[src/rtl/adapter_ppfifo_2_axi_stream_wl_pkg.sv]
// adapter_ppfifo_2_axi_stream_wl_pkg: shared FSM encodings and PPFIFO size width
package adapter_ppfifo_2_axi_stream_wl_pkg;

    localparam int SIZE_W = 24;

    typedef enum logic [1:0] {
        ST_IDLE,
        ST_ACTIVE,
        ST_RELEASE
    } state_t;

endpackage

[src/rtl/adapter_ppfifo_2_axi_stream_wl_skid_buf.sv]
// ppfifo_rd_skid_buf: 2-entry FIFO absorbing PPFIFO read latency ahead of the AXI output
module ppfifo_rd_skid_buf #(
    parameter int WIDTH = 33
) (
    input  logic             clk,
    input  logic             rst_n,
    input  logic             i_push,
    input  logic [WIDTH-1:0] i_data,
    input  logic             i_pop,
    output logic [WIDTH-1:0] o_data,
    output logic [1:0]       o_count
);

    logic [WIDTH-1:0] r_mem [2];
    logic             r_wr;
    logic             r_rd;
    logic [1:0]       r_count;

    // storage, pointers and occupancy; push and pop may coincide
    always_ff @(posedge clk or negedge rst_n) begin
        if (!rst_n) begin
            r_mem   <= '{default: '0};
            r_wr    <= 1'b0;
            r_rd    <= 1'b0;
            r_count <= 2'd0;
        end else begin
            if (i_push) r_mem[r_wr] <= i_data;
            r_wr    <= r_wr ^ i_push;
            r_rd    <= r_rd ^ i_pop;
            r_count <= r_count + {1'b0, i_push} - {1'b0, i_pop};
        end
    end

    assign o_data  = r_mem[r_rd];
    assign o_count = r_count;

endmodule

[src/rtl/adapter_ppfifo_2_axi_stream_wl.sv]
// adapter_ppfifo_2_axi_stream_wl: claims filled PPFIFO blocks and streams their words out as AXI-stream
module adapter_ppfifo_2_axi_stream_wl
    import adapter_ppfifo_2_axi_stream_wl_pkg::*;
#(
    parameter int DATA_WIDTH   = 32,
    parameter int STROBE_WIDTH = DATA_WIDTH / 8,
    parameter bit USE_LAST_BIT = 1'b1
) (
    input  logic                    clk,
    input  logic                    rst_n,
    output logic                    o_ppfifo_clk,
    input  logic                    i_ppfifo_rdy,
    output logic                    o_ppfifo_act,
    input  logic [SIZE_W-1:0]       i_ppfifo_size,
    output logic                    o_ppfifo_stb,
    input  logic [DATA_WIDTH:0]     i_ppfifo_data,
    output logic                    o_axi_valid,
    input  logic                    i_axi_ready,
    output logic [DATA_WIDTH-1:0]   o_axi_data,
    output logic [STROBE_WIDTH-1:0] o_axi_keep,
    output logic                    o_axi_last
);

    state_t              r_state;
    state_t              w_state_nxt;
    logic [SIZE_W-1:0]   r_count;
    logic                r_inflight;
    logic                r_inflight_last;
    logic [1:0]          w_occ;
    logic [2:0]          w_use;
    logic                w_pop;
    logic                w_stb;
    logic [DATA_WIDTH:0] w_head;
    logic [DATA_WIDTH:0] w_push_word;

    // a beat popped this clock frees its slot in time for a word requested now
    assign w_pop  = o_axi_valid && i_axi_ready;
    assign w_use  = {1'b0, w_occ} + {2'b0, r_inflight} - {2'b0, w_pop};
    assign w_stb  = (r_state == ST_ACTIVE) && (r_count < i_ppfifo_size) && (w_use < 3'd2);

    assign w_push_word = {USE_LAST_BIT ? i_ppfifo_data[DATA_WIDTH] : r_inflight_last,
                          i_ppfifo_data[DATA_WIDTH-1:0]};

    // state register
    always_ff @(posedge clk or negedge rst_n) begin
        if (!rst_n) r_state <= ST_IDLE;
        else        r_state <= w_state_nxt;
    end

    // claim when a block is ready, release once every requested word has landed
    always_comb begin
        w_state_nxt = r_state;
        case (r_state)
            ST_IDLE:    w_state_nxt = i_ppfifo_rdy ? ST_ACTIVE : ST_IDLE;
            ST_ACTIVE:  w_state_nxt = (r_count == i_ppfifo_size && !r_inflight) ? ST_RELEASE : ST_ACTIVE;
            ST_RELEASE: w_state_nxt = ST_IDLE;
            default:    w_state_nxt = ST_IDLE;
        endcase
    end

    // word counter and record of the read whose data arrives next clock
    always_ff @(posedge clk or negedge rst_n) begin
        if (!rst_n) begin
            r_count         <= '0;
            r_inflight      <= 1'b0;
            r_inflight_last <= 1'b0;
        end else begin
            r_count         <= (r_state == ST_IDLE) ? '0 : r_count + SIZE_W'(w_stb);
            r_inflight      <= w_stb;
            r_inflight_last <= (r_count == i_ppfifo_size - 1'b1);
        end
    end

    ppfifo_rd_skid_buf #(
        .WIDTH(DATA_WIDTH + 1)
    ) u_skid (
        .clk    (clk),
        .rst_n  (rst_n),
        .i_push (r_inflight),
        .i_data (w_push_word),
        .i_pop  (w_pop),
        .o_data (w_head),
        .o_count(w_occ)
    );

    assign o_ppfifo_clk = clk;
    assign o_ppfifo_act = (r_state == ST_ACTIVE);
    assign o_ppfifo_stb = w_stb;
    assign o_axi_valid  = (w_occ != 2'd0);
    assign o_axi_data   = w_head[DATA_WIDTH-1:0];
    assign o_axi_last   = w_head[DATA_WIDTH];
    assign o_axi_keep   = '1;

endmodule

[config.mk]
export PLATFORM = ihp-sg13g2
export DESIGN_NAME = adapter_ppfifo_2_axi_stream_wl
export DESIGN_NICKNAME = d
export VERILOG_FILES = /design/src/rtl/adapter_ppfifo_2_axi_stream_wl_pkg.sv /design/src/rtl/adapter_ppfifo_2_axi_stream_wl_skid_buf.sv /design/src/rtl/adapter_ppfifo_2_axi_stream_wl.sv
export SDC_FILE = /design/constraint.sdc
export NUM_CORES = 1
export LEC_CHECK = 0
export ABC_CLOCK_PERIOD_IN_PS = 2400
export BUFFER_PORTS_ARGS = -buffer_cell sg13g2_buf_2
export CORE_MARGIN = 20
export CORE_UTILIZATION = 36
export CTS_CLUSTER_DIAMETER = 40
export DETAILED_ROUTE_END_ITERATION = 10
export PLACE_DENSITY = 0.54
export SYNTH_ARGS = -nofsm -noshare
export SYNTH_HDL_FRONTEND = slang
export SYNTH_SLANG_ARGS = --single-unit
[constraint.sdc]
create_clock -name clk -period 2.4 [get_ports clk]
set_input_delay 0.24 -clock clk [delete_from_list [all_inputs] [get_ports clk]]
set_output_delay 0.24 -clock clk [all_outputs]
set_load 0.03 [all_outputs]
==> flow_summary.yaml, run 1 <==
sta:
  post-route-period-util_pct: 83.0
  fin_skew_ns: 0.00808
  fin_setup_tns_ns: 0
  worst-slew-pin-transition_ns: 0.449
  setup_viol: 0
  rsz0062_at_grt: "no"
  timing_max_transition_violations_final: 0
  max_freq_mhz: 502
  pins_over_their_fanout_limit: 1
  layout_min_cycle_time_ns: 1.99
  timing_hold_violations_final: 0
  relSlewSlack_pct: 82.1
  hold_slack_ns: 0.137
global_route:
  groute.layer.metal3.usage_pct: 9.87
  grt_util_metal2_pct: 14.7
  initial_antenna_violation_count: 0
  groute.usage.overall_pct: 6.02
  global_route.overflow_total: 0
  global_route.peak_usage_layer: "Metal2"
  largest_net_degree_at_the_start_of_global_routing: 17
  first_global_vias: 4027
  grt_pass1_wl_um: 27200
  global_route.usage.metal4_pct: 0
detailed_routing:
  vias: 3758
  detail_route.drc_violations: 0
  route.antenna.remaining_nets: 0
  wire_per_inst_um: 29.0
  route.detailed.vias_per_inst: 6.16
  dr.first_iter.drc_count: 120
  firstDrtPassIters: 4
  routed_wirelength_um: 17700
setup_path:
  end_kind: "primary output"
  timing.critical_path.to: "o_ppfifo_stb"
  worstPathRequired_ns: 2.16
  crit-reg2reg-launch: "r_count[0]$_DFF_PN0_"
  cp_data_arrival_time_ns: 1.75
  type_of_the_worst_setup_path: "reg2out"
  r2r_cells: 8
  worst_reg_to_reg_setup_slack_ns: 0.45
  largest_driver_fanout_on_the_critical_path: 8
  r2r-end: "r_count[22]$_DFF_PN0_"
  crit_path_start: "r_count[21]$_DFF_PN0_"
  critical_path.startpoint_type: "register"
floorplan:
  initial_utilization_pct: 37.2
  tapcell.inserted: 0
  total_die_area_um2: 39900
  die_x_um: 200
  core_area_um2: 24700
  pin_count: 102
  fp-row-count: 41
  die_height_um: 200
yosys:
  synth.largest_area_cell: "sg13g2_dfrbpq_1"
  synth_seq_area_share_pct: 51.7
  syn-mean-instance-area_um2: 19.5
  synthesis_stage_register_bit_count: 97
  syn-cell-area_um2: 9200
  yosys.cell_count.top_type: "sg13g2_mux2_1"
  ys_dominant_reg_cell: "sg13g2_dfrbpq_1"
  syn-instance-count: 471
  number_of_distinct_library_cells_after_synthesis: 32
  ys_top_cells_by_area: "sg13g2_dfrbpq_1 52%, sg13g2_mux2_1 20%, sg13g2_a21oi_1 3.1%, sg13g2_a21o_1 3.0%, sg13g2_nand3_1 2.3%"
  syn_warnings: 1
  area_share_of_the_leading_cell_type_in_the_synthesized_netlist_pct: 51.7
  synth_commonest_cells: "101 x sg13g2_mux2_1, 97 x sg13g2_dfrbpq_1, 31 x sg13g2_a21oi_1"
clock_network:
  post-cts-setup-buffer-count: 0
  cts_hold_buf: 0
  clkTransAtPathRegs_ns: 0.03
  cts-htree-levels: 4
  worstSkewPairLatency_ns: 0.30
  cts-buffers-inserted: 17
  root_buffer: "sg13g2_buf_8"
  cts_tree: "done"
  cts-root-to-sink-buffers: 2
  post_cts_resize_count: 0
pwr:
  leakagePower_nw: 928
  power_per_standard_cell_area_nw_per_um2: 654
  vdd_drop_max_v: 0.00631
worst_hold_path:
  timing.hold.worst.class: "in2reg"
  whs_path_depth: 2
finish:
  areaGrowthSynthToFinish_pct: 18.6
  num-nets-final: 659
  post_route_cells_drive_above_1_share_pct: 19.8
  antenna_cells_inserted: 0
  filler_cell_count: 1478
run_status:
  failed_checks: "fanout limit"
  run_status: "complete, but fails checks"
placed_design:
  dp.final_hpwl_um: 13800
  gpl.final_weighted_congestion: 0.505
  port-buffer-count: 97
run:
  cap_viol_max_count: 0
placed cells by master (no fill, tap or decap), drive strengths merged:
| master | synthesis | layout |
|---|---|---|
| buf | 31 | 153 |
| nand2b | 22 | 22 |
| nor2b | 11 | 11 |
| and4 | 2 | 2 |
| a21oi | 31 | 31 |
| a22oi | 2 | 2 |
| inv | 27 | 41 |
| xor2 | 9 | 9 |
| a21o | 22 | 22 |
| tiehi | 1 | 4 |
| nand3 | 23 | 23 |
| or3 | 1 | 1 |
| mux2 | 101 | 101 |
| a221oi | 2 | 2 |
| xnor2 | 9 | 9 |
| and2 | 12 | 12 |
| nand2 | 15 | 15 |
| or2 | 2 | 2 |
| nor4 | 4 | 4 |
| dfrbpq | 97 | 97 |
| and3 | 1 | 1 |
| nor3 | 9 | 9 |
| nor2 | 13 | 13 |
| o21ai | 12 | 12 |
| nand4 | 9 | 9 |
| or4 | 3 | 3 |
state kept, by name (all words and copies together) (netlist names):
| signal | cells |
|---|---|
| u_skid.r_mem | 66 |
| r_count | 24 |
| r_inflight | 1 |
| u_skid.r_wr | 1 |
| r_state | 2 |
| u_skid.r_rd | 1 |
| u_skid.o_count | 2 |
final cells by class:
cell class	count	area, um^2	area share, %
clock inverter	14	76.2	0.699
inverter	27	147	1.35
sequential	97	4750	43.6
timing repair buffer	135	1160	10.6
tie	4	29.0	0.266
multi-input combinational	315	3990	36.5
clock buffer	18	758	6.95
where the power goes:
| part | internal, mW | total (mW) | switching, mW |
|---|---|---|---|
| logic | 1.15 | 2.28 | 1.13 |
| clock network | 1.02 | 1.55 | 0.530 |
| registers | 3.07 | 3.30 | 0.231 |
| total | 5.24 | 7.14 | 1.89 |
stage by stage:
stage / area (um^2) / setup WS (ns) / instances / util, % / total power, mW
floorplan: 9220 / 0.770 / 474 / - / 4.98
global placement: 10100 / 0.525 / 579 / 40.8 / 5.64
detailed placement: 10100 / 0.463 / 579 / 40.8 / 5.67
CTS: 10900 / 0.353 / 610 / 44.2 / 7.23
global route: 10900 / 0.227 / 610 / 44.2 / 7.48
finish: 10900 / 0.408 / 610 / 44.2 / 7.14
per-layer routing:
metal,vias to the layer above,wire [um]
Metal5,-,0
Metal1,1985,-
Metal4,0,177
Metal3,44,8000
Metal2,1729,9510
worst max-delay path: stages, from the launching register on:
cell,delay (ns)
sg13g2_dfrbpq_1,0.24
sg13g2_nand2b_1,0.10
sg13g2_nand4_1,0.14
sg13g2_or4_1,0.25
sg13g2_nor3_1,0.23
sg13g2_a221oi_1,0.19
sg13g2_buf_2,0.17
sg13g2_buf_2,0.13
worst min path at each step:
stage,startpoint,endpoint,slack (ns)
2_1_floorplan,r_state[1]$_DFF_PN0_,r_state[0]$_DFF_PN0_,0.25
3_3_place_gp,r_state[1]$_DFF_PN0_,r_state[0]$_DFF_PN0_,0.26
3_5_place_dp,r_state[1]$_DFF_PN0_,r_state[0]$_DFF_PN0_,0.27
4_1_cts,i_ppfifo_data[6],u_skid.r_mem[39]$_DFFE_PN0P_,0.11
5_1_grt,i_ppfifo_data[23],u_skid.r_mem[23]$_DFFE_PN0P_,0.11
6_report,i_ppfifo_data[26],u_skid.r_mem[59]$_DFFE_PN0P_,0.14
cell families (layout without fill, tap and decap cells):
family,Yosys count,in the layout,synth area share [%]
AOI/OAI and AO/OA,69,69,7.83
other,1,4,0.0789
and+or+nand+nor,127,127,12.7
muxes,101,101,19.9
xor gates and xnor gates,18,18,2.84
buffers and inverters,58,194,4.93
DFF,97,97,51.7
(Power assumes the default switching activity.)
==> run 2: changes to the inputs <==
--- a/config.mk
+++ b/config.mk
@@ -5,13 +5,13 @@
 export SDC_FILE = /design/constraint.sdc
 export NUM_CORES = 1
 export LEC_CHECK = 0
-export ABC_CLOCK_PERIOD_IN_PS = 2400
+export ABC_CLOCK_PERIOD_IN_PS = 1800
 export BUFFER_PORTS_ARGS = -buffer_cell sg13g2_buf_2
 export CORE_MARGIN = 20
 export CORE_UTILIZATION = 36
 export CTS_CLUSTER_DIAMETER = 40
 export DETAILED_ROUTE_END_ITERATION = 10
-export PLACE_DENSITY = 0.54
+export PLACE_DENSITY = 0.56
 export SYNTH_ARGS = -nofsm -noshare
 export SYNTH_HDL_FRONTEND = slang
 export SYNTH_SLANG_ARGS = --single-unit
==> constraint.sdc (replaced) <==
create_clock -name clk -period 1.8 [get_ports clk]
set_input_delay 0.18 -clock clk [delete_from_list [all_inputs] [get_ports clk]]
set_output_delay 0.18 -clock clk [all_outputs]
set_load 0.03 [all_outputs]
==> run 2 against run 1 <==
Effect of this change: the run still ends with fanout limit unresolved; wire length decreased by 0.72%; register-to-register slack lost 0.32 ns; via count increased by 1.5%; sequential share of layout area is 0.77 points lower; critical path depth grew 2; first-iteration DRC count is 40% higher; core utilization up 0.91 points; die area is the same; combinational power is 39% higher; clock power up 32%; setup slack lost 0.32 ns; sequential cell count did not move.
==> flow_summary.yaml, run 2 (synthesis gave the netlist of run 1 again) <==
worst_hold_path:
  timing.hold.worst.class: "in2reg"
  hold_path_startpoint: "i_ppfifo_data[12]"
run:
  cap_viol_max_count: 0
floorplan:
  pin_count: 102
  die_x_um: 200
  tapcell.inserted: 0
  core_area_um2: 24700
  fp-row-count: 41
  die_height_um: 200
  total_die_area_um2: 39900
  initial_utilization_pct: 37.2
finish:
  leading_cell_types_in_the_layout_fill_and_taps_excluded: "104 x sg13g2_buf_2, 101 x sg13g2_mux2_1, 90 x sg13g2_dfrbpq_1"
  antenna_cells_inserted: 0
  areaGrowthSynthToFinish_pct: 21.0
  mostFrequentLayoutCell: "sg13g2_buf_2"
  max_flop_register: "u_skid.r_mem"
  largest_register_ff_count: 66
  registers_with_the_most_flip_flops: "u_skid.r_mem (66), r_count (24)"
  final_area_um2: 11100
  final_core_util_pct: 45.1
  num-nets-final: 676
  post_route_cells_drive_above_1_share_pct: 22.6
setup_path:
  cp_data_arrival_time_ns: 1.53
  critical_path.startpoint_type: "register"
  crit-reg2reg-launch: "r_count[1]$_DFF_PN0_"
  r2r-end: "r_count[22]$_DFF_PN0_"
  type_of_the_worst_setup_path: "reg2out"
  crit_path_start: "r_count[12]$_DFF_PN0_"
  worstPathRequired_ns: 1.62
  worst_reg_to_reg_setup_slack_ns: 0.13
  largest_driver_fanout_on_the_critical_path: 8
  r2r_cells: 9
  end_kind: "primary output"
  timing.critical_path.to: "o_ppfifo_stb"
global_route:
  first_global_vias: 4117
  groute.usage.overall_pct: 5.93
  largest_net_degree_at_the_start_of_global_routing: 17
  grt_pass1_wl_um: 26900
  global_route.overflow_total: 0
  initial_antenna_violation_count: 0
clock_network:
  worstSkewPairLatency_ns: 0.30
  clkTransAtPathRegs_ns: 0.03
  cts_tree: "done"
  root_buffer: "sg13g2_buf_8"
  cts-htree-levels: 4
  cts-root-to-sink-buffers: 2
  cts-buffers-inserted: 17
sta:
  layout_setup_ws_ns: 0.0894
  max_freq_mhz: 585
  timing_hold_violations_final: 0
  pins_over_their_fanout_limit: 1
  layout_min_cycle_time_ns: 1.71
  rsz0062_at_grt: "no"
  worst-slew-pin-transition_ns: 0.393
  setup_viol: 0
  timing_max_transition_violations_final: 0
  relSlewSlack_pct: 84.3
  post-route-period-util_pct: 95.0
  fin_setup_tns_ns: 0
  fin_skew_ns: 0.00830
detailed_routing:
  wire_per_inst_um: 28.0
  metal4_length_um: 161
  route.antenna.remaining_nets: 0
  vias: 3813
  routed_wirelength_um: 17600
  firstDrtPassIters: 4
  dr.first_iter.drc_count: 168
  metal3RoutedLength_um: 8020
  drt-metal2-wl_um: 9360
  route.detailed.vias_per_inst: 6.08
  detail_route.drc_violations: 0
placed_design:
  port-buffer-count: 97
  gpl.final_weighted_congestion: 0.521
  placement.cell_area_um2: 10200
  dp.final_hpwl_um: 13800
  dp_slack_ns: 0.0547
pwr:
  seq_power_share_pct: 45.7
  total_power_draw_mw: 9.62
  pwr-share-comb_pct: 33.0
  leakagePower_nw: 919
  p_int_mw: 7.08
  power_per_standard_cell_area_nw_per_um2: 864
  power_switching_share_pct: 26.3
  vdd_drop_max_v: 0.00843
  clock_power_share_pct: 21.3
  power.net_switching_mw: 2.53
run_status:
  run_status: "complete, but fails checks"
  failed_checks: "fanout limit"
==> run 2: critical path: stages (launching register included) <==
cell and delay [ns]:
sg13g2_dfrbpq_1 0.19, sg13g2_nand2b_1 0.08, sg13g2_nand4_1 0.16, sg13g2_nor4_1 0.18, sg13g2_nand2_1 0.11, sg13g2_nor3_2 0.12
sg13g2_a221oi_1 0.11, sg13g2_buf_2 0.12, sg13g2_buf_8 0.09, sg13g2_buf_8 0.08
==> run 2: area by class of cell <==
cell class | instances | area, um^2
clock buffers | 18 | 758
clock inverters | 14 | 76.2
fillers | 1459 | 13600
inverters | 27 | 152
multi-input cells | 315 | 4000
flip-flops and latches | 97 | 4760
tie cells | 4 | 29.0
repair buffers | 152 | 1350
==> run 2: routing by layer <==
| layer | up-vias | track usage, % | part of all wire, % |
|---|---|---|---|
| Metal5 | - | 0 | 0.10 |
| Metal4 | 7 | 0 | 0.92 |
| Metal3 | 43 | 10.0 | 46 |
| Metal2 | 1738 | 14.1 | 53 |
| Metal1 | 2025 | - | - |
==> run 2: worst min-delay path by stage <==
| stage | endpoint | slack, ns | cells past startpoint |
|---|---|---|---|
| global route | u_skid.r_mem[45]$_DFFE_PN0P_ | 0.04 | 2 |
| global placement | r_state[0]$_DFF_PN0_ | 0.26 | 1 |
| CTS | u_skid.r_mem[35]$_DFFE_PN0P_ | 0.05 | 2 |
| floorplan | r_state[0]$_DFF_PN0_ | 0.25 | 1 |
| finish | u_skid.r_mem[45]$_DFFE_PN0P_ | 0.08 | 2 |
| detailed placement | o_ppfifo_clk | 0.27 | 1 |
==> run 2: power groups by stage <==
stage | clock, mW | combinational [mW] | sequential [mW]
3_3_place_gp | 0.0355 | 3.10 | 4.40
5_1_grt | 2.17 | 3.41 | 4.47
2_1_floorplan | 0.0308 | 2.30 | 4.31
6_report | 2.05 | 3.17 | 4.40
3_5_place_dp | 0.0355 | 3.12 | 4.43
4_1_cts | 2.09 | 3.17 | 4.40
==> run 2: timing repair <==
item	in CTS	in global routing
hold buffers	0	0
resized for setup	5	16
pin swaps	1	11
gates cloned	0	0
setup endpoints to repair	1	4
setup buffers	2	4
==> run 2: through the flow <==
stage / cells / hold WS (ns)
2_1_floorplan: 474 / 0.251
3_3_place_gp: 590 / 0.262
3_5_place_dp: 590 / 0.271
4_1_cts: 623 / 0.0529
5_1_grt: 627 / 0.0446
6_report: 627 / 0.0770
==> run 3: changes to the inputs <==
--- a/config.mk
+++ b/config.mk
@@ -8,10 +8,10 @@
 export ABC_CLOCK_PERIOD_IN_PS = 1800
 export BUFFER_PORTS_ARGS = -buffer_cell sg13g2_buf_2
 export CORE_MARGIN = 20
-export CORE_UTILIZATION = 36
+export CORE_UTILIZATION = 42
 export CTS_CLUSTER_DIAMETER = 40
 export DETAILED_ROUTE_END_ITERATION = 10
-export PLACE_DENSITY = 0.56
+export PLACE_DENSITY = 0.64
 export SYNTH_ARGS = -nofsm -noshare
 export SYNTH_HDL_FRONTEND = slang
 export SYNTH_SLANG_ARGS = --single-unit
==> run 3 against run 2 <==
Effect of this change: the flow still finishes with violations (fanout limit); wire length is 2.0% higher; highest routed layer is now Metal4; sequential power hardly changed; final cell count is 1.4% higher; register-to-register slack worse by 0.02 ns; critical endpoint unchanged; critical path depth stayed put; hold slack better by 0.0053 ns; setup slack worse by 0.024 ns; cell area is 1.8% higher.
==> flow_summary.yaml, run 3 (synthesis gave the netlist of run 1 again) <==
finish:
  max_flop_register: "u_skid.r_mem"
  antenna_cells_inserted: 0
  largest_register_ff_count: 66
  leading_cell_types_in_the_layout_fill_and_taps_excluded: "102 x sg13g2_buf_2, 101 x sg13g2_mux2_1, 92 x sg13g2_dfrbpq_1"
  fin_cells: 636
  registers_with_the_most_flip_flops: "u_skid.r_mem (66), r_count (24)"
  mostFrequentLayoutCell: "sg13g2_buf_2"
  multi_input_area_um2: 4040
  areaGrowthSynthToFinish_pct: 23.2
  filler_cell_count: 1161
  num-nets-final: 685
  post_route_cells_drive_above_1_share_pct: 23.7
  seqCellArea_um2: 4760
sta:
  worst-slew-pin-transition_ns: 0.519
  layout_min_cycle_time_ns: 1.73
  max_freq_mhz: 577
  post-route-period-util_pct: 96.4
  setup_viol: 0
  hold_slack_ns: 0.0824
  fin_setup_tns_ns: 0
  fin_skew_ns: 0.00256
  timing_hold_violations_final: 0
  pins_over_their_fanout_limit: 1
  layout_setup_ws_ns: 0.0654
  timing_max_transition_violations_final: 0
  rsz0062_at_grt: "yes"
  relSlewSlack_pct: 79.3
placed_design:
  dp_slack_ns: 0.0336
  gpl.final_weighted_congestion: 0.533
  port-buffer-count: 97
  dp.final_hpwl_um: 14000
  dpl.cell_count: 591
worst_hold_path:
  whs_path_depth: 2
  timing.hold.worst.class: "in2reg"
  hold_path_startpoint: "i_ppfifo_data[17]"
run:
  cap_viol_max_count: 0
global_route:
  groute.usage.overall_pct: 6.75
  largest_net_degree_at_the_start_of_global_routing: 17
  grt_pass1_wl_um: 27600
  initial_antenna_violation_count: 0
  first_global_vias: 4119
  global_route.overflow_total: 0
floorplan:
  die_x_um: 188
  total_die_area_um2: 35300
  initial_utilization_pct: 43.5
  core_area_um2: 21200
  pin_count: 102
  tapcell.inserted: 0
  die_height_um: 188
  fp-row-count: 38
setup_path:
  r2r_cells: 10
  crit-reg2reg-launch: "r_count[10]$_DFF_PN0_"
  end_kind: "primary output"
  r2r-end: "r_count[22]$_DFF_PN0_"
  type_of_the_worst_setup_path: "reg2out"
  crit_path_start: "r_count[10]$_DFF_PN0_"
  timing.critical_path.to: "o_ppfifo_stb"
  largest_driver_fanout_on_the_critical_path: 5
  worstPathRequired_ns: 1.62
  cp_data_arrival_time_ns: 1.55
  critical_path.startpoint_type: "register"
  worst_reg_to_reg_setup_slack_ns: 0.11
clock_network:
  cts-root-to-sink-buffers: 2
  worstSkewPairLatency_ns: 0.29
  cts-htree-levels: 4
  cts_hold_buf: 0
  cts-buffers-inserted: 17
  clkTransAtPathRegs_ns: 0.03
  root_buffer: "sg13g2_buf_8"
  cts_tree: "done"
pwr:
  seq_power_share_pct: 44.9
  p_int_mw: 7.22
  pwr-share-comb_pct: 33.9
  power_per_standard_cell_area_nw_per_um2: 865
  clock_power_share_pct: 21.1
  leakagePower_nw: 691
  vdd_drop_max_v: 0.00439
  power_switching_share_pct: 26.4
  power.net_switching_mw: 2.59
detailed_routing:
  firstDrtPassIters: 4
  route.detailed.vias_per_inst: 6.03
  dr.first_iter.drc_count: 172
  vias: 3832
  route.antenna.remaining_nets: 0
  detail_route.drc_violations: 0
  routed_wirelength_um: 17900
  wire_per_inst_um: 28.2
run_status:
  run_status: "complete, but fails checks"
  failed_checks: "fanout limit"
## run 3: cell types whose count changed in the layout (fill, tap and decap cells not counted), moves of 2 or more
cell             delta
sg13g2_a21oi_1      -2
sg13g2_a21oi_2      +2
sg13g2_buf_1        +3
sg13g2_buf_2        -2
sg13g2_buf_4        +5
sg13g2_buf_8        +2
sg13g2_dfrbpq_1     +2
sg13g2_dfrbpq_2     -2
## run 3: critical path, stage by stage, from the launching register on
cell             delay (ns)
sg13g2_dfrbpq_2        0.21
sg13g2_inv_2           0.05
sg13g2_a221oi_1        0.08
sg13g2_or4_1           0.24
sg13g2_a22oi_1         0.12
sg13g2_inv_1           0.05
sg13g2_a221oi_1        0.20
sg13g2_buf_4           0.16
sg13g2_buf_8           0.08
sg13g2_buf_16          0.07
## run 3: repair_timing
item / CTS / global route
gates resized for setup: 9 / 23
setup endpoints to repair: 1 / 15
pin swaps: 2 / 9
setup buffers: 4 / 13
## run 3: stage by stage
stage / util, % / instance area [um^2] / total power [mW]
2_1_floorplan: - / 9220 / 6.64
3_3_place_gp: 48.3 / 10200 / 7.58
3_5_place_dp: 48.3 / 10200 / 7.66
4_1_cts: 52.6 / 11100 / 9.79
5_1_grt: 53.5 / 11300 / 10.2
6_report: 53.5 / 11300 / 9.81
## run 3: final cells by class
class	instances	area share, %
clock buffers	18	6.69
inverters	27	1.38
multi-input cells	315	35.6
flip-flops and latches	97	42.0
repair buffers	161	13.4
tie cells	4	0.256
clock inverters	14	0.672
## run 3: worst min path at each step
stage,slack [ns],endpoint
after global routing,0.06,u_skid.r_mem[2]$_DFFE_PN0P_
after floorplan,0.25,r_state[0]$_DFF_PN0_
after CTS,0.06,u_skid.r_mem[25]$_DFFE_PN0P_
after detailed placement,0.27,o_ppfifo_clk
after global placement,0.26,r_state[0]$_DFF_PN0_
final,0.08,u_skid.r_mem[50]$_DFFE_PN0P_
## run 3: layer usage
| layer | wire length [um] | share of wire, % | GRT usage [%] |
|---|---|---|---|
| Metal5 | 0 | 0 | 0 |
| Metal4 | 150 | 0.84 | 0.0503 |
| Metal2 | 9950 | 56 | 17.1 |
| Metal3 | 7810 | 44 | 10.6 |
## run 3: power groups by stage
stage                     Combinational (mW)  Clock, mW  Sequential (mW)
after floorplan                         2.30     0.0308             4.31
after global placement                  3.16     0.0355             4.39
after detailed placement                3.20     0.0355             4.43
after CTS                               3.27       2.11             4.41
after global routing                    3.56       2.20             4.48
final                                   3.33       2.07             4.41
